<file path="config.mk">
export PLATFORM = asap7
export DESIGN_NAME = alu_issue_flat
export DESIGN_NICKNAME = d
export VERILOG_FILES = /design/src/rtl/alu_issue_if.sv /design/src/rtl/alu_issue.sv /design/src/flat_wrapper.sv
export SDC_FILE = /design/constraint.sdc
export NUM_CORES = 1
export LEC_CHECK = 0
export BUFFER_PORTS_ARGS = -buffer_cell BUFx2_ASAP7_75t_R
export CORE_AREA = 2 2 14.1 19
export CORNER = BC
export CTS_CLUSTER_SIZE = 28
export DETAILED_ROUTE_END_ITERATION = 8
export DIE_AREA = 0 0 16.1 21
export PLACE_DENSITY_LB_ADDON = 0.3
export SLEW_MARGIN = 15
export SYNTH_ARGS = -nofsm -noshare
export SYNTH_HDL_FRONTEND = slang
export SYNTH_SLANG_ARGS = --single-unit
</file>
<file path="constraint.sdc">
# times in ps, capacitances in fF
create_clock -name clock -period 310 [get_ports clock]
set_clock_uncertainty 20 [all_clocks]
set_input_delay 0 -clock clock [delete_from_list [all_inputs] [get_ports clock]]
set_output_delay 0 -clock clock [all_outputs]
set_load 2 [all_outputs]
</file>
<file path="src/rtl/alu_issue_if.sv">
`default_nettype none
// alu_issue_if: decoder-side, ALU-side and consumer-side signals of the issue sequencer.
// slave is the sequencer's view; master is the surrounding environment's view.
interface alu_issue_if #(
  parameter int DATA_W = 32,
  parameter int REG_W  = 5
);
  logic              in_valid;
  logic              in_ready;
  logic [31:0]       in_instr;
  logic [DATA_W-1:0] in_rn_data;
  logic [DATA_W-1:0] in_rm_data;

  logic [DATA_W-1:0] alu_in_one;
  logic [DATA_W-1:0] alu_in_two;
  logic [3:0]        alu_opcode;
  logic [DATA_W-1:0] alu_result;
  logic              alu_zero;
  logic              alu_carry;

  logic              out_valid;
  logic              out_ready;
  logic [DATA_W-1:0] out_result;
  logic [REG_W-1:0]  out_rd;
  logic              out_carry;
  logic              out_branch_taken;
  logic [1:0]        out_mem_op;
  logic              out_illegal;

  modport slave (
    input  in_valid, in_instr, in_rn_data, in_rm_data,
    input  alu_result, alu_zero, alu_carry, out_ready,
    output in_ready, alu_in_one, alu_in_two, alu_opcode,
    output out_valid, out_result, out_rd, out_carry, out_branch_taken, out_mem_op, out_illegal
  );

  modport master (
    output in_valid, in_instr, in_rn_data, in_rm_data,
    output alu_result, alu_zero, alu_carry, out_ready,
    input  in_ready, alu_in_one, alu_in_two, alu_opcode,
    input  out_valid, out_result, out_rd, out_carry, out_branch_taken, out_mem_op, out_illegal
  );
endinterface
`default_nettype wire

</file>
<file path="src/rtl/alu_issue.sv">
`default_nettype none
// alu_issue: LEGv8 execute-stage issue sequencer (decode, operand select, ALU wait, result hold).
// Optional feature macro ALU_ISSUE_BYPASS_EN forwards the held result into the next accepted operands.
module alu_issue #(
  parameter int DATA_W = 32,
  parameter int REG_W  = 5
) (
  input  logic       clock,
  input  logic       reset_n,
  alu_issue_if.slave bus
);

  typedef enum logic [1:0] {
    S_IDLE = 2'd0,
    S_EXEC = 2'd1,
    S_CAPT = 2'd2,
    S_HOLD = 2'd3
  } state_t;

  state_t            r_state;
  logic [DATA_W-1:0] r_alu_a;
  logic [DATA_W-1:0] r_alu_b;
  logic [3:0]        r_code;
  logic [REG_W-1:0]  r_rd_p;
  logic [1:0]        r_mem_p;
  logic              r_ill_p;
  logic              r_out_valid;
  logic [DATA_W-1:0] r_out_result;
  logic [REG_W-1:0]  r_out_rd;
  logic              r_out_carry;
  logic              r_out_br;
  logic [1:0]        r_out_mem;
  logic              r_out_ill;

  logic [10:0]       w_op11;
  logic              w_add, w_sub, w_and, w_orr, w_eor, w_ldur, w_stur;
  logic              w_cbz, w_addi, w_movz, w_rtype, w_ill;
  logic [3:0]        w_code;
  logic [1:0]        w_mem;
  logic [DATA_W-1:0] w_a, w_b, w_op_a, w_op_b;
  logic              w_in_ready, w_accept;

  assign w_op11  = bus.in_instr[31:21];
  assign w_add   = (w_op11 == 11'b10001011000);
  assign w_sub   = (w_op11 == 11'b11001011000);
  assign w_and   = (w_op11 == 11'b10001010000);
  assign w_orr   = (w_op11 == 11'b10101010000);
  assign w_eor   = (w_op11 == 11'b11001010000);
  assign w_ldur  = (w_op11 == 11'b11111000010);
  assign w_stur  = (w_op11 == 11'b11111000000);
  assign w_cbz   = (bus.in_instr[31:24] == 8'b10110100);
  assign w_addi  = (bus.in_instr[31:22] == 10'b1001000100);
  // MOVZ is only legal with hw == 00, so the shift field is part of the match
  assign w_movz  = (w_op11 == 11'b11010010100);
  assign w_rtype = w_add | w_sub | w_and | w_orr | w_eor;
  assign w_ill   = ~(w_rtype | w_ldur | w_stur | w_cbz | w_addi | w_movz);
  assign w_mem   = {w_stur, w_ldur};

  always_comb begin
    w_code = 4'b0000;
    if (w_add | w_ldur | w_stur | w_addi) w_code = 4'b0010;
    else if (w_sub)                       w_code = 4'b1010;
    else if (w_and)                       w_code = 4'b0110;
    else if (w_orr)                       w_code = 4'b0100;
    else if (w_eor)                       w_code = 4'b1001;
    else if (w_cbz)                       w_code = 4'b0111;
    else if (w_movz)                      w_code = 4'b1101;
  end

  assign w_a = w_movz ? {{(DATA_W-16){1'b0}}, bus.in_instr[20:5]} : bus.in_rn_data;
  assign w_b = (w_ldur | w_stur) ? {{(DATA_W-9){bus.in_instr[20]}}, bus.in_instr[20:12]} :
               w_addi            ? {{(DATA_W-12){1'b0}}, bus.in_instr[21:10]}            :
                                   bus.in_rm_data;

`ifdef ALU_ISSUE_BYPASS_EN
  logic             w_fwd_ok;
  logic [REG_W-1:0] w_rn_idx, w_rm_idx;

  // Accepts only happen in IDLE or HOLD, so HOLD is the only state with a live producer
  assign w_fwd_ok = (r_state == S_HOLD) && !r_out_ill && (r_out_mem != 2'b01) &&
                    (r_out_rd != REG_W'(31));
  assign w_rn_idx = REG_W'(bus.in_instr[9:5]);
  assign w_rm_idx = w_cbz ? REG_W'(bus.in_instr[4:0]) : REG_W'(bus.in_instr[20:16]);
  assign w_op_a   = (w_fwd_ok && !w_movz && (r_out_rd == w_rn_idx)) ? r_out_result : w_a;
  assign w_op_b   = (w_fwd_ok && (w_rtype | w_cbz) && (r_out_rd == w_rm_idx)) ? r_out_result : w_b;
`else
  assign w_op_a = w_a;
  assign w_op_b = w_b;
`endif

  assign w_in_ready = (r_state == S_IDLE) || ((r_state == S_HOLD) && bus.out_ready);
  assign w_accept   = bus.in_valid && w_in_ready;

  always_ff @(posedge clock or negedge reset_n) begin
    if (!reset_n) begin
      r_state      <= S_IDLE;
      r_alu_a      <= '0;
      r_alu_b      <= '0;
      r_code       <= 4'b0000;
      r_rd_p       <= '0;
      r_mem_p      <= 2'b00;
      r_ill_p      <= 1'b0;
      r_out_valid  <= 1'b0;
      r_out_result <= '0;
      r_out_rd     <= '0;
      r_out_carry  <= 1'b0;
      r_out_br     <= 1'b0;
      r_out_mem    <= 2'b00;
      r_out_ill    <= 1'b0;
    end else begin
      if (w_accept) begin
        r_alu_a <= w_op_a;
        r_alu_b <= w_op_b;
        r_code  <= w_code;
        r_rd_p  <= REG_W'(bus.in_instr[4:0]);
        r_mem_p <= w_mem;
        r_ill_p <= w_ill;
      end
      case (r_state)
        S_IDLE: if (w_accept) r_state <= S_EXEC;
        S_EXEC: r_state <= S_CAPT;
        S_CAPT: begin
          r_out_valid  <= 1'b1;
          r_out_result <= r_ill_p ? '0 : bus.alu_result;
          r_out_carry  <= bus.alu_carry && ((r_code == 4'b0010) || (r_code == 4'b1010));
          r_out_br     <= (r_code == 4'b0111) && bus.alu_zero;
          r_out_rd     <= r_rd_p;
          r_out_mem    <= r_mem_p;
          r_out_ill    <= r_ill_p;
          r_state      <= S_HOLD;
        end
        S_HOLD: if (bus.out_ready) begin
          r_out_valid <= 1'b0;
          r_state     <= w_accept ? S_EXEC : S_IDLE;
        end
        default: r_state <= S_IDLE;
      endcase
    end
  end

  assign bus.in_ready         = w_in_ready;
  assign bus.alu_in_one       = r_alu_a;
  assign bus.alu_in_two       = r_alu_b;
  assign bus.alu_opcode       = r_code;
  assign bus.out_valid        = r_out_valid;
  assign bus.out_result       = r_out_result;
  assign bus.out_rd           = r_out_rd;
  assign bus.out_carry        = r_out_carry;
  assign bus.out_branch_taken = r_out_br;
  assign bus.out_mem_op       = r_out_mem;
  assign bus.out_illegal      = r_out_ill;

endmodule
`default_nettype wire

</file>
<file path="src/flat_wrapper.sv">
// flat-port wrapper written by rule: the top's interface ports become plain ports
module alu_issue_flat 
#(
  parameter int DATA_W = 32,
  parameter int REG_W  = 5
)
  (clock, reset_n, bus_in_valid, bus_in_instr, bus_in_rn_data, bus_in_rm_data, bus_alu_result, bus_alu_zero, bus_alu_carry, bus_out_ready, bus_in_ready, bus_alu_in_one, bus_alu_in_two, bus_alu_opcode, bus_out_valid, bus_out_result, bus_out_rd, bus_out_carry, bus_out_branch_taken, bus_out_mem_op, bus_out_illegal);
  alu_issue_if #(.DATA_W(DATA_W), .REG_W(REG_W)) bus_i ();
  input  logic clock;
  input  logic reset_n;
  input wire logic [$bits(bus_i.in_valid)-1:0] bus_in_valid;
  input wire logic [$bits(bus_i.in_instr)-1:0] bus_in_instr;
  input wire logic [$bits(bus_i.in_rn_data)-1:0] bus_in_rn_data;
  input wire logic [$bits(bus_i.in_rm_data)-1:0] bus_in_rm_data;
  input wire logic [$bits(bus_i.alu_result)-1:0] bus_alu_result;
  input wire logic [$bits(bus_i.alu_zero)-1:0] bus_alu_zero;
  input wire logic [$bits(bus_i.alu_carry)-1:0] bus_alu_carry;
  input wire logic [$bits(bus_i.out_ready)-1:0] bus_out_ready;
  output wire logic [$bits(bus_i.in_ready)-1:0] bus_in_ready;
  output wire logic [$bits(bus_i.alu_in_one)-1:0] bus_alu_in_one;
  output wire logic [$bits(bus_i.alu_in_two)-1:0] bus_alu_in_two;
  output wire logic [$bits(bus_i.alu_opcode)-1:0] bus_alu_opcode;
  output wire logic [$bits(bus_i.out_valid)-1:0] bus_out_valid;
  output wire logic [$bits(bus_i.out_result)-1:0] bus_out_result;
  output wire logic [$bits(bus_i.out_rd)-1:0] bus_out_rd;
  output wire logic [$bits(bus_i.out_carry)-1:0] bus_out_carry;
  output wire logic [$bits(bus_i.out_branch_taken)-1:0] bus_out_branch_taken;
  output wire logic [$bits(bus_i.out_mem_op)-1:0] bus_out_mem_op;
  output wire logic [$bits(bus_i.out_illegal)-1:0] bus_out_illegal;
  assign bus_i.in_valid = bus_in_valid;
  assign bus_i.in_instr = bus_in_instr;
  assign bus_i.in_rn_data = bus_in_rn_data;
  assign bus_i.in_rm_data = bus_in_rm_data;
  assign bus_i.alu_result = bus_alu_result;
  assign bus_i.alu_zero = bus_alu_zero;
  assign bus_i.alu_carry = bus_alu_carry;
  assign bus_i.out_ready = bus_out_ready;
  assign bus_in_ready = bus_i.in_ready;
  assign bus_alu_in_one = bus_i.alu_in_one;
  assign bus_alu_in_two = bus_i.alu_in_two;
  assign bus_alu_opcode = bus_i.alu_opcode;
  assign bus_out_valid = bus_i.out_valid;
  assign bus_out_result = bus_i.out_result;
  assign bus_out_rd = bus_i.out_rd;
  assign bus_out_carry = bus_i.out_carry;
  assign bus_out_branch_taken = bus_i.out_branch_taken;
  assign bus_out_mem_op = bus_i.out_mem_op;
  assign bus_out_illegal = bus_i.out_illegal;
  alu_issue #(.DATA_W(DATA_W), .REG_W(REG_W)) u_core (.clock(clock), .reset_n(reset_n), .bus(bus_i));
endmodule
</file>
# Word-level counts from Yosys, hierarchy flattened
# Cells that the tools add are included.
# Widths: inputs -> output; s select.
word_totals:
  ff_bits: 121
  in_bits: 134
  out_inout_bits: 112
  word_cells: 73
classes:
  n_eq_ne: 18
  muxes: 17
  bitwise: 14
  n_reduce_logical: 10
ops:
  columns: ["cell", "count"]
  rows:
  - ["$mux 32", 4]
  - ["$eq 11x11->1 const B", 8]
  - ["$mux 4", 7]
  - ["$or 1x1->1", 13]
  - ["$eq 10x10->1 const B", 1]
  - ["$eq 8x8->1 const B", 1]
  - ["$pmux 2 s4", 1]
  - ["$eq 2x2->1 const B", 2]
  - ["$eq 4x2->1 const B", 1]
  - ["$eq 4x3->1 const B", 1]
  - ["$eq 4x4->1 const B", 1]
  - ["$logic_and 1x1->1", 4]
  - ["$mux 2", 2]
  - ["$reduce_and 2->1", 2]
  - ["$eq 2x1->1 const B", 1]
  - ["$logic_not 2->1", 1]
  - ["$logic_or 1x1->1", 2]
  - ["$mux 1", 2]
  - ["$ne 2x1->1 const B", 1]
  - ["$ne 2x2->1 const B", 1]
  - ["$pmux 1 s2", 1]
  - ["$reduce_bool 2->1", 1]
  - ["$not 1->1", 1]

# Longest topological paths before layout
# Gate-level depths: netlist of run 1.
depth:
  depth_word: 11
  ltp_mapped: 7
  ltp_nobuf: 5

# Worst setup path after synthesis of run 1
# No wires, ideal clock.
synth_path:
  kind: "reg-to-reg"
  startpoint: "register u_core.r_state[0]"
  endpoint: "register u_core.r_alu_a[21] (netlist: u_core.bus.alu_in_one[21])"
  setup_ps: 14.8
  arrival_ps: 180.7
  required_time_ps: 275.2
  slack_ps: 94.4
  path_stages_with_launch: 8
  n_path_buf: 2
  synth_period_minus_slack_ps: 215.6
  path_cell_list: "DFFASRHQNx1 > INVx1 > AND3x1 > OA21x2 > BUFx3 > AND2x2 > BUFx3 > AO22x1"
synth_via:
  elab_chain_len: 4
  word_cells_on_any_way: 5
  classes_between: "1 x eq/ne; 4 x reduce/logical"
synth_rtl:
  columns: ["element", "line", "source"]
  rows:
  - ["start, declared", "alu_issue.sv:20", "state_t r_state;"]
  - ["start signal, assigned", "alu_issue.sv:134", "r_state <= w_accept ? S_EXEC : S_IDLE;"]
  - ["$eq 2x2->1", "alu_issue.sv:91", "assign w_in_ready = (r_state == S_IDLE) || ((r_state == S_HOLD) && bus.out_ready);"]
  - ["$logic_and 1x1->1", "alu_issue.sv:91", null]
  - ["$logic_or 1x1->1 *", "alu_issue.sv:91", null]
  - ["$logic_and 1x1->1 *", "alu_issue.sv:92", "assign w_accept = bus.in_valid && w_in_ready;"]
  - ["end signal, assigned", "alu_issue.sv:112", "r_alu_a <= w_op_a;"]
  - ["end, declared", "alu_issue.sv:21", "logic [DATA_W-1:0] r_alu_a;"]
# Every way passes the cells marked *; elsewhere a longest branch is shown, timed or not.
# A chain may end at the register's enable or synchronous reset.

# Final worst setup path of run 1
layout_path:
  startpoint: "register u_core.r_state[0]"
  endpoint: "register u_core.r_alu_b[2] (netlist: u_core.bus.alu_in_two[2])"
layout_via:
  elab_chain_len: 4
  word_cells_on_any_way: 5
  classes_between: "1 x eq/ne; 4 x reduce/logical"
layout_rtl:
  columns: ["element", "line", "source"]
  rows:
  - ["$eq 2x2->1", "alu_issue.sv:91", null]
  - ["$logic_and 1x1->1", "alu_issue.sv:91", null]
  - ["$logic_or 1x1->1 *", "alu_issue.sv:91", null]
  - ["$logic_and 1x1->1 *", "alu_issue.sv:92", null]
  - ["end signal, assigned", "alu_issue.sv:113", "r_alu_b <= w_op_b;"]
  - ["end, declared", "alu_issue.sv:22", "logic [DATA_W-1:0] r_alu_b;"]
# Marked as above.

==> results of run 1 <==
==> per-layer routing <==
layer,up-vias,GRT usage [%],part of all wire [%]
M1,3623,-,-
M2,5116,18.7,31
M3,850,18.8,50
M4,142,5.31,14
M5,0,3.16,5.1
M6,0,0,0
M7,-,0.101,0
==> critical path: stages, from the launching register on <==
cell,delay [ps]
DFFASRHQNx1,51
INVx1,21
AND3x1,29
OA21x2,42
BUFx3,34
OAI21x1,12
BUFx2,18
OAI22x1,10
BUFx2,15
BUFx2,13
BUFx2,12
==> worst paths after layout <==
| check | start | to | slack (ps) | cells past startpoint |
|---|---|---|---|---|
| max | u_core.r_state[0]$_DFFE_PN0P_ | u_core.bus.alu_in_two[2]$_DFFE_PN0P_ | 12 | 10 |
| min | bus_in_instr[1] | u_core.r_rd_p[1]$_DFFE_PN0P_ | -33 | 5 |
| max in group asynchronous | reset_n | u_core.bus.alu_in_two[20]$_DFFE_PN0P_ | 189 | 7 |
| min in group asynchronous | reset_n | u_core.bus.out_result[4]$_DFFE_PN0P_ | 7 | 8 |
| min reg2reg | u_core.r_mem_p[1]$_DFFE_PN0P_ | u_core.bus.out_mem_op[1]$_DFFE_PN0P_ | 27 | 2 |
| max reg2reg | u_core.r_state[0]$_DFFE_PN0P_ | u_core.bus.alu_in_two[2]$_DFFE_PN0P_ | 12 | 10 |
==> cell families after synthesis <==
group                  after synthesis
AO/OA/AOI/OAI                      170
buffers and inverters              168
AND/OR/NAND/NOR                    154
flip-flops                         121
XOR/XNOR                             1
other                                1
==> per-stage QoR <==
step / cells / hold WS [ps] / total power [mW]
after floorplan: 735 / -36.9 / 2.12
after global placement: 1076 / -6.48 / 2.57
after detailed placement: 1076 / -6.29 / 2.58
after CTS: 1330 / -62.8 / 3.49
after global routing: 1598 / -35.3 / 3.93
final: 1598 / -33.1 / 3.82
==> Yosys cell counts, drive strengths merged, types with 2 or more instances <==
cell type / number / area share (%)
AO211: 2 / 0.52
AOI211: 8 / 1.6
OR2: 2 / 0.20
AND4: 4 / 0.46
DFFASRHQN: 121 / 51
OR4: 19 / 2.2
OR3: 7 / 0.68
OAI22: 8 / 1.3
AND2: 7 / 0.68
OAI21: 12 / 1.6
OA21: 48 / 5.5
INV: 128 / 6.3
AO22: 18 / 2.6
AOI22: 25 / 4.1
NAND2: 51 / 5.0
AND3: 45 / 4.4
AOI21: 3 / 0.39
AO21: 43 / 4.2
OR5: 5 / 0.65
AND5: 5 / 1.0
BUF: 40 / 3.8
NOR2: 8 / 0.78
==> registers in the layout (all words and copies together) (netlist names), 2 cells and up <==
signal / cells
u_core.bus.alu_in_one: 32
u_core.bus.alu_in_two: 32
u_core.bus.out_result: 32
u_core.bus.out_rd: 5
u_core.r_rd_p: 5
u_core.bus.alu_opcode: 4
u_core.bus.out_mem_op: 2
u_core.r_mem_p: 2
u_core.r_state: 2
==> placed cells by master, fill, tap and decap left out, types with 4 or more instances in the layout <==
cell type,Yosys,final
BUFx3,13,10
AO22x1,18,18
BUFx2,22,736
AOI22x1,25,25
OAI22x1,8,8
AND3x1,45,45
NOR2x1,8,8
AND4x1,4,4
TIEHIx1,1,121
OA21x2,48,48
OR5x1,5,5
OR3x1,7,7
OAI21x1,12,12
AOI211x1,8,8
AO21x1,43,43
AND2x2,7,7
NAND2x1,51,51
BUFx10,0,16
INVx4,0,4
DFFASRHQNx1,121,121
INVx1,128,128
OR4x1,19,19
==> timing repair <==
item / CTS / global route
resized for setup: 0 / 0
hold endpoints to repair: 205 / 202
hold buffers: 222 / 268
==> power groups by stage <==
stage | sequential [mW] | clock [mW] | combinational (mW)
3_5_place_dp | 1.18 | 0 | 1.40
6_report | 1.18 | 0.683 | 1.95
4_1_cts | 1.17 | 0.687 | 1.63
5_1_grt | 1.19 | 0.707 | 2.03
3_3_place_gp | 1.18 | 0 | 1.38
2_1_floorplan | 1.16 | 0 | 0.958
==> layout make-up <==
type | count | area [um^2]
sequential | 121 | 45.9
fill | 863 | 46.6
multi-input combinational | 325 | 34.5
timing repair buffer | 747 | 54.8
clock buffer | 24 | 4.56
tap | 124 | 3.62
clock inverter | 8 | 0.700
tie | 121 | 5.29
inverter | 128 | 5.60
==> out/metrics.csv, run 1 <==
stage;metric;value;unit
run_status;status;finished with violations;
run_status;failing checks;hold timing;
clock_tree;CTS buffer count;17;
run;Max-Cap Viols;0;
routing;first-pass detailed-route iteration total;4;
yosys;Cells after Synth;615;
routing;wl on M2;974;um
worst_setup_path;worst-path fanout max;15;
floorplan;IO Pins;246;
sta;Worst-Margin Slew;237;ps
routing;Vias/cell;6.09;
yosys;post-synthesis adder-cell area fraction;0;%
clock_tree;htree depth;4;
layout;Inserted Diodes;0;
yosys;largest family of logic cells by synthesized area;compound AO/OA/AOI/OAI gates;
routing;average wire per cell in the routed design;1.99;um
placed_design;Place WS;61.8;ps
floorplan;Row Count;62;
power_and_ir_drop;total power divided by cell area;24600;mW/mm^2
yosys;area share of and/or/nand/nor cells after synthesis;16.2;%
routing;1st-iter DRT viols;233;
power_and_ir_drop;worst vdd ir;0.00823;V
routing;antenna-violating nets left;0;
worst_setup_path;Critical Path RT;337;ps
placed_design;Post-DP HPWL;1880;um
grt;first-pass GRT wire length;4090;um
worst_setup_path;critical path class;register to register;
clock_tree;root buffer cell;BUFx4;
routing;DR vias;9731;
yosys;Ys Warns;1;
yosys;post-synthesis compound-gate area fraction;22.2;%
sta;Setup-failing EPs final;0;
power_and_ir_drop;Flop pwr share;30.9;%
yosys;synth unique cells;32;
grt;vias in the first global route;7682;
clock_tree;CTS Buffer Depth;2;
layout;Area Overhead vs Synth;73.3;%
sta;final worst slack;12.4;ps
worst_setup_path;crit end category;register;
floorplan;die height;21;um
power_and_ir_drop;Sw Ratio;35.2;%
power_and_ir_drop;P_sw;1.34;mW
grt;largest net degree at the start of global routing;63;
floorplan;die width;16.1;um
sta;Max transition margin;26.0;%
clock_tree;CTS tree;built;
sta;Slew Viols, Final;0;
floorplan;Starting Density;44.4;%
grt;GRT Total Usage;9.39;%
layout;post-layout util;76.9;%
placed_design;dpl cell area;114;um^2
placed_design;IO buf count;245;
worst_setup_path;CP Data Arrival Time;324;ps
clock_tree;number of buffers inserted by post-CTS setup repair;0;
sta;final worst hold slack;-33.1;ps
clock_tree;Clock Sinks;121;
power_and_ir_drop;clock share of power;17.9;%
yosys;synthesized flop and latch total;121;
sta;maximum clock frequency;3360;MHz
worst_setup_path;type of origin of the critical path;register;
yosys;sequential-to-total area share from yosys stat;51.3;%
power_and_ir_drop;combinational power share;51.2;%
yosys;syn avg cell area;0.145;um^2
sta;setup_tns;0;ps
sta;Fin. Hold Viols;99;
clock_tree;Clock transition at path regs;10;ps
sta;min Tclk post-route;298;ps
routing;Post-Route WL;3180;um
hold_path;Hold Crit Class;primary input to register;
placed_design;GPL Wtd Cong;0.559;
layout;Post-Layout Inst Area;155;um^2
routing;DR DRC count;0;
routing;DR WL M3;1600;um
clock_tree;Clock Latency Late Sink;62;ps
yosys;XOR/XNOR Fraction of Synth Area;0.179;%
sta;final period utilization;96.0;%
sta;RSZ-0062 raised after global routing;no;
yosys;Mapped Area;89.4;um^2
yosys;Async SR Flop Fraction;100;%
grt;grt ovf;0;
layout;share of layout cells above drive strength 1;57.1;%
layout;Layout Nets;1595;
power_and_ir_drop;Lkg Pwr;78.2;nW
yosys;Post-synth top flop;DFFASRHQNx1;
power_and_ir_drop;Power Internal;2.47;mW
floorplan;die area;338;um^2
floorplan;core footprint;202;um^2
routing;M4 Wirelength;442;um
Note: power is estimated with default switching activity, not from simulation.
==> run 2, diff against run 1 <==
- CORE_AREA: 2 2 14.1 19 -> 2 2 16.2 16.4
- DIE_AREA: 0 0 16.1 21 -> 0 0 18.2 18.4
- RECOVER_POWER: not set -> 100
==> run 2 against run 1 <==
  * Cell area shrank 0.62%
  * Critical path depth stayed put
  * Global-route usage about the same
  * First-iteration DRC count fell by 32%
  * The run still ends with hold timing unresolved
  * Sequential power is essentially flat
  * Critical endpoint is now u_core.bus.alu_in_two[1]$_DFFE_PN0P_
  * Non-clock buffer count fell by 8
  * Worst hold slack improved by 0.43 ps
  * Critical path type unchanged
  * Final cell count down 1.8%
  * Power is 0.39% higher
  * Highest routed layer unchanged
==> out/metrics.csv, run 2 (synthesis results as in run 1) <==
stage;metric;value;unit
layout;Area Overhead vs Synth;72.2;%
routing;average wire per cell in the routed design;2.05;um
floorplan;die height;18.4;um
worst_setup_path;crit end category;register;
worst_setup_path;Worst R2R Path Depth;10;
sta;RSZ-0062 raised after global routing;no;
worst_setup_path;cells along the critical path;INVx1, AND3x1, OA21x2, BUFx6f, OAI21x1, BUFx2, OAI22x1, BUFx2, BUFx2, BUFx2;
floorplan;core footprint;199;um^2
routing;DR vias;9616;
sta;Fin. Hold Viols;99;
layout;most frequent cells in the layout;BUFx2 (733), INVx1 (128), DFFASRHQNx1 (121), TIEHIx1 (121), NAND2x1 (51);
sta;final period utilization;97.8;%
floorplan;die width;18.2;um
worst_setup_path;cell count along the critical path;10;
sta;setup_tns;0;ps
layout;Inserted Diodes;0;
routing;DR DRC count;0;
worst_setup_path;CP peak stage delay;52;ps
hold_path;hold depth;4;
power_and_ir_drop;Lkg Pwr;77.6;nW
grt;grt ovf;0;
clock_tree;number of buffers inserted by post-CTS setup repair;0;
sta;Setup-failing EPs final;0;
sta;Worst-Margin Slew;195;ps
grt;vias in the first global route;7805;
routing;first-pass detailed-route iteration total;4;
worst_setup_path;Critical Path RT;337;ps
clock_tree;Clock Latency Late Sink;60;ps
worst_setup_path;critical path class;register to register;
placed_design;Post-DP HPWL;1860;um
clock_tree;htree depth;4;
sta;Slew Viols, Final;0;
placed_design;GPL Wtd Cong;0.580;
clock_tree;Clock transition at path regs;11;ps
clock_tree;root buffer cell;BUFx4;
grt;largest net degree at the start of global routing;56;
grt;GRT Total Usage;9.36;%
clock_tree;Clock Sinks;121;
sta;maximum clock frequency;3300;MHz
hold_path;Hold Crit Class;primary input to register;
floorplan;Starting Density;45.0;%
power_and_ir_drop;worst vdd ir;0.00774;V
grt;first-pass GRT wire length;4030;um
worst_setup_path;Buffers & Inverters on Critical Path;6;
clock_tree;CTS Buffer Depth;2;
sta;min Tclk post-route;303;ps
floorplan;die area;335;um^2
clock_tree;CTS buffer count;17;
floorplan;Row Count;52;
layout;commonest non-fill, non-tap cell in the layout;BUFx2;
worst_setup_path;worst-path fanout max;18;
routing;antenna-violating nets left;0;
layout;Layout Nets;1587;
worst_setup_path;type of origin of the critical path;register;
routing;1st-iter DRT viols;159;
sta;Max transition margin;39.1;%
worst_setup_path;Slowest-stage cell, CP;DFFASRHQNx1;
sta;final worst hold slack;-32.7;ps
run_status;status;finished with violations;
routing;Post-Route WL;3220;um
worst_setup_path;Crit path max-delay family;buffers and inverters;
layout;share of layout cells above drive strength 1;56.9;%
clock_tree;post-cts sizing count;0;
power_and_ir_drop;total power;3.83;mW
worst_setup_path;crit-path most repeated cell;BUFx2;
power_and_ir_drop;total power divided by cell area;24900;mW/mm^2
clock_tree;CTS tree;built;
routing;Vias/cell;6.12;
run;Max-Cap Viols;0;
placed_design;IO buf count;245;
run_status;failing checks;hold timing;
floorplan;IO Pins;246;
worst_setup_path;CP Data Arrival Time;330;ps
clock_tree;Hold Buf Count CTS;219;
## run 2: cell count changes in the layout (fill, tap and decap cells not counted), sizes merged
cell     before  now
BUF         771  764
INV         136  134
CKINVDC       0    1
## run 2: metrics by stage
step	instances	hold WS, ps	cell area, um^2	utilization (%)	worst slack [ps]
5_1_grt	1570	-35.7	154	77.5	3.75
3_3_place_gp	1055	-6.52	113	57.0	66.8
4_1_cts	1306	-60.9	135	67.9	43.7
3_5_place_dp	1055	-6.27	113	57.0	63.9
2_1_floorplan	735	-36.9	94.7	-	94.4
6_report	1570	-32.7	154	77.5	6.89
## run 2: final cells by class
cell class,instances,area [um^2]
Clock buffer,25,4.84
Clock inverter,7,0.831
Fill cell,935,44.6
Inverter,128,5.60
Tie cell,121,5.29
Sequential cell,121,45.9
Timing Repair Buffer,739,54.0
Tap cell,104,3.03
Multi-Input combinational cell,325,34.5
## run 2: tightest hold or removal path, cell delays in order
cell and delay [ps]:
BUFx2 12, OR5x1 16, AND4x1 24, AOI21x1 7
## run 2: power by group
part	internal [mW]	switching (mW)	total, mW	leakage [nW]
Clock	0.444	0.262	0.705	5.01
Combinational	1.03	0.911	1.94	58.5
Sequential	1.01	0.168	1.18	14.1
Total	2.49	1.34	3.83	77.6
## run 2: worst paths after layout
check	to	from	slack, ps
min in group asynchronous	u_core.bus.alu_in_one[30]$_DFFE_PN0P_	reset_n	1
max in group asynchronous	u_core.bus.alu_in_two[13]$_DFFE_PN0P_	reset_n	122
setup reg to reg	u_core.bus.alu_in_two[1]$_DFFE_PN0P_	u_core.r_state[0]$_DFFE_PN0P_	7
setup / recovery	u_core.bus.alu_in_two[1]$_DFFE_PN0P_	u_core.r_state[0]$_DFFE_PN0P_	7
hold / removal	u_core.bus.alu_opcode[1]$_DFFE_PN0P_	bus_in_instr[29]	-33
hold reg to reg	u_core.bus.out_rd[3]$_DFFE_PN0P_	u_core.r_rd_p[3]$_DFFE_PN0P_	28
## run 2: layer usage
metal	track usage (%)	routed length, um
M2	19.6	962
M4	5.33	462
M5	3.34	154
M6	0	0
M7	0	0
M3	17.9	1640
==> run 3, diff against run 2 <==
- MAX_ROUTING_LAYER: not set -> M5
- clock period: 310 -> 390 ps (I/O delays scaled with it)
==> run 3 against run 2 <==
  * The run still ends with hold timing unresolved
  * Highest routed layer unchanged
  * Sequential cell count stayed put
  * Sequential power is 19% lower
  * Largest power group unchanged
  * Critical endpoint is now u_core.r_mem_p[1]$_DFFE_PN0P_
  * Sequential share of layout area is 0.35 points higher
  * Critical path depth is 2 lower
  * Via count is 0.27% lower
  * Wire length is 0.25% lower
  * Power is 22% lower
==> out/metrics.csv, run 3 (synthesis results as in run 1) <==
stage;metric;value;unit
floorplan;die width;18.2;um
floorplan;die height;18.4;um
routing;average wire per cell in the routed design;2.06;um
floorplan;Row Count;52;
sta;final period utilization;87.5;%
clock_tree;Hold Buf Count CTS;218;
layout;most frequent cells in the layout;BUFx2 (727), INVx1 (128), DFFASRHQNx1 (121), TIEHIx1 (121), NAND2x1 (51);
sta;Worst-Margin Slew;297;ps
layout;commonest non-fill, non-tap cell in the layout;BUFx2;
routing;first-pass detailed-route iteration total;4;
clock_tree;number of buffers inserted by post-CTS setup repair;0;
run_status;status;finished with violations;
sta;RSZ-0062 raised after global routing;no;
floorplan;core footprint;199;um^2
placed_design;Post-DP HPWL;1820;um
clock_tree;Clock Sinks;121;
grt;grt ovf;0;
grt;GRT Total Usage;12.4;%
routing;Post-Route WL;3210;um
power_and_ir_drop;Flop pwr share;31.9;%
routing;1st-iter DRT viols;275;
layout;Fill cells;974;
worst_setup_path;Slowest-stage cell, CP;BUFx2;
grt;largest net degree at the start of global routing;86;
power_and_ir_drop;combinational power share;50.8;%
routing;DR WL M3;1590;um
sta;min Tclk post-route;341;ps
power_and_ir_drop;P_sw;1.07;mW
layout;Area Overhead vs Synth;70.2;%
clock_tree;CTS tree;built;
routing;Vias/cell;6.16;
routing;DR vias;9590;
worst_setup_path;Buffers & Inverters on Critical Path;4;
layout;Inserted Diodes;0;
clock_tree;post-cts sizing count;0;
worst_setup_path;worst-path fanout max;79;
worst_setup_path;crit end category;register;
hold_path;Hold Crit Class;primary input to register;
clock_tree;CTS Buffer Depth;2;
power_and_ir_drop;clock share of power;17.3;%
power_and_ir_drop;Lkg Pwr;75.9;nW
grt;first-pass GRT wire length;4060;um
clock_tree;root buffer cell;BUFx4;
power_and_ir_drop;worst vdd ir;0.00544;V
worst_setup_path;type of origin of the critical path;register;
sta;Setup-failing EPs final;0;
placed_design;IO buf count;245;
power_and_ir_drop;total power divided by cell area;19700;mW/mm^2
floorplan;Starting Density;45.0;%
worst_setup_path;CP peak stage delay;91;ps
worst_setup_path;cells along the critical path;INVx1, AND3x1, OAI21x1, BUFx2, OR3x1, BUFx2, OAI21x1, BUFx2;
floorplan;die area;335;um^2
layout;share of layout cells above drive strength 1;56.5;%
sta;setup_tns;0;ps
layout;Layout Nets;1574;
sta;Slew Viols, Final;0;
placed_design;GPL Wtd Cong;0.638;
routing;antenna-violating nets left;0;
worst_setup_path;critical path class;register to register;
sta;final worst hold slack;-34.2;ps
sta;Fin. Hold Viols;102;
clock_tree;Clock Latency Late Sink;60;ps
power_and_ir_drop;Power Internal;1.93;mW
power_and_ir_drop;Sw Ratio;35.8;%
worst_setup_path;Critical Path RT;418;ps
run;Max-Cap Viols;0;
run_status;failing checks;hold timing;
sta;Max transition margin;7.18;%
floorplan;IO Pins;246;
clock_tree;htree depth;4;
sta;maximum clock frequency;2930;MHz
grt;vias in the first global route;7804;
clock_tree;Clock transition at path regs;12;ps
routing;wl on M2;955;um
routing;DR DRC count;0;
power_and_ir_drop;total power;3.01;mW
clock_tree;CTS buffer count;17;
worst_setup_path;Crit path max-delay family;buffers and inverters;
routing;M4 Wirelength;476;um
worst_setup_path;crit-path most repeated cell;BUFx2;
worst_setup_path;CP Data Arrival Time;369;ps
==> run 3: cell types whose count changed in the layout (fill, tap and decap cells not counted), sizes merged <==
cell     delta
INV         +6
BUF        -18
CKINVDC     -1
==> run 3: final timing paths <==
path / startpoint / endpoint / slack (ps) / cells past startpoint
min reg2reg: u_core.r_rd_p[0]$_DFFE_PN0P_ / u_core.bus.out_rd[0]$_DFFE_PN0P_ / 27 / 2
max reg2reg: u_core.r_state[0]$_DFFE_PN0P_ / u_core.r_mem_p[1]$_DFFE_PN0P_ / 49 / 8
min in group asynchronous: reset_n / u_core.bus.alu_in_one[19]$_DFFE_PN0P_ / 22 / 8
max in group asynchronous: reset_n / u_core.bus.alu_opcode[2]$_DFFE_PN0P_ / 210 / 9
min: bus_in_rn_data[27] / u_core.bus.alu_in_one[27]$_DFFE_PN0P_ / -34 / 5
max: u_core.r_state[0]$_DFFE_PN0P_ / u_core.r_mem_p[1]$_DFFE_PN0P_ / 49 / 8
==> run 3: cell type report <==
type | instances | area, um^2 | share of cell area, %
clock buffer | 20 | 3.91 | 2.57
clock inverter | 12 | 1.06 | 0.699
inverter | 128 | 5.60 | 3.68
multi-input combinational | 325 | 34.5 | 22.7
sequential | 121 | 45.9 | 30.1
tap | 104 | 3.03 | 1.99
tie | 121 | 5.29 | 3.48
timing repair buffer | 726 | 52.9 | 34.8
==> run 3: worst min-delay path: cells and delay by family <==
kind	cells	cell delay, ps
buf+inv	4	47
compound gates	1	12
==> run 3: through the flow <==
stage	setup slack, ps	utilization [%]	instance area [um^2]	hold WS (ps)	std cells
floorplan	174	-	94.7	-36.9	735
global route	36.4	76.6	152	-36.4	1557
global placement	138	56.7	113	-6.55	1047
finish	48.6	76.6	152	-34.2	1557
detailed placement	135	56.7	113	-6.28	1047
CTS	108	67.2	133	-61.7	1297
==> run 3: power by group through the flow <==
| stage | registers [mW] | logic [mW] | clock network [mW] |
|---|---|---|---|
| final | 0.958 | 1.53 | 0.519 |
| after global placement | 0.958 | 1.08 | 0 |
| after global routing | 0.967 | 1.60 | 0.537 |
| after floorplan | 0.926 | 0.762 | 0 |
| after detailed placement | 0.958 | 1.08 | 0 |
| after CTS | 0.951 | 1.27 | 0.520 |
==> run 3: routing by layer <==
metal	global-route usage [%]	vias up	share of wire [%]
M2	20.2	5006	30
M6	-	0	0
M3	17.5	837	50
M5	3.82	0	5.8
M7	-	-	0
M4	5.42	166	15
M1	-	3581	-
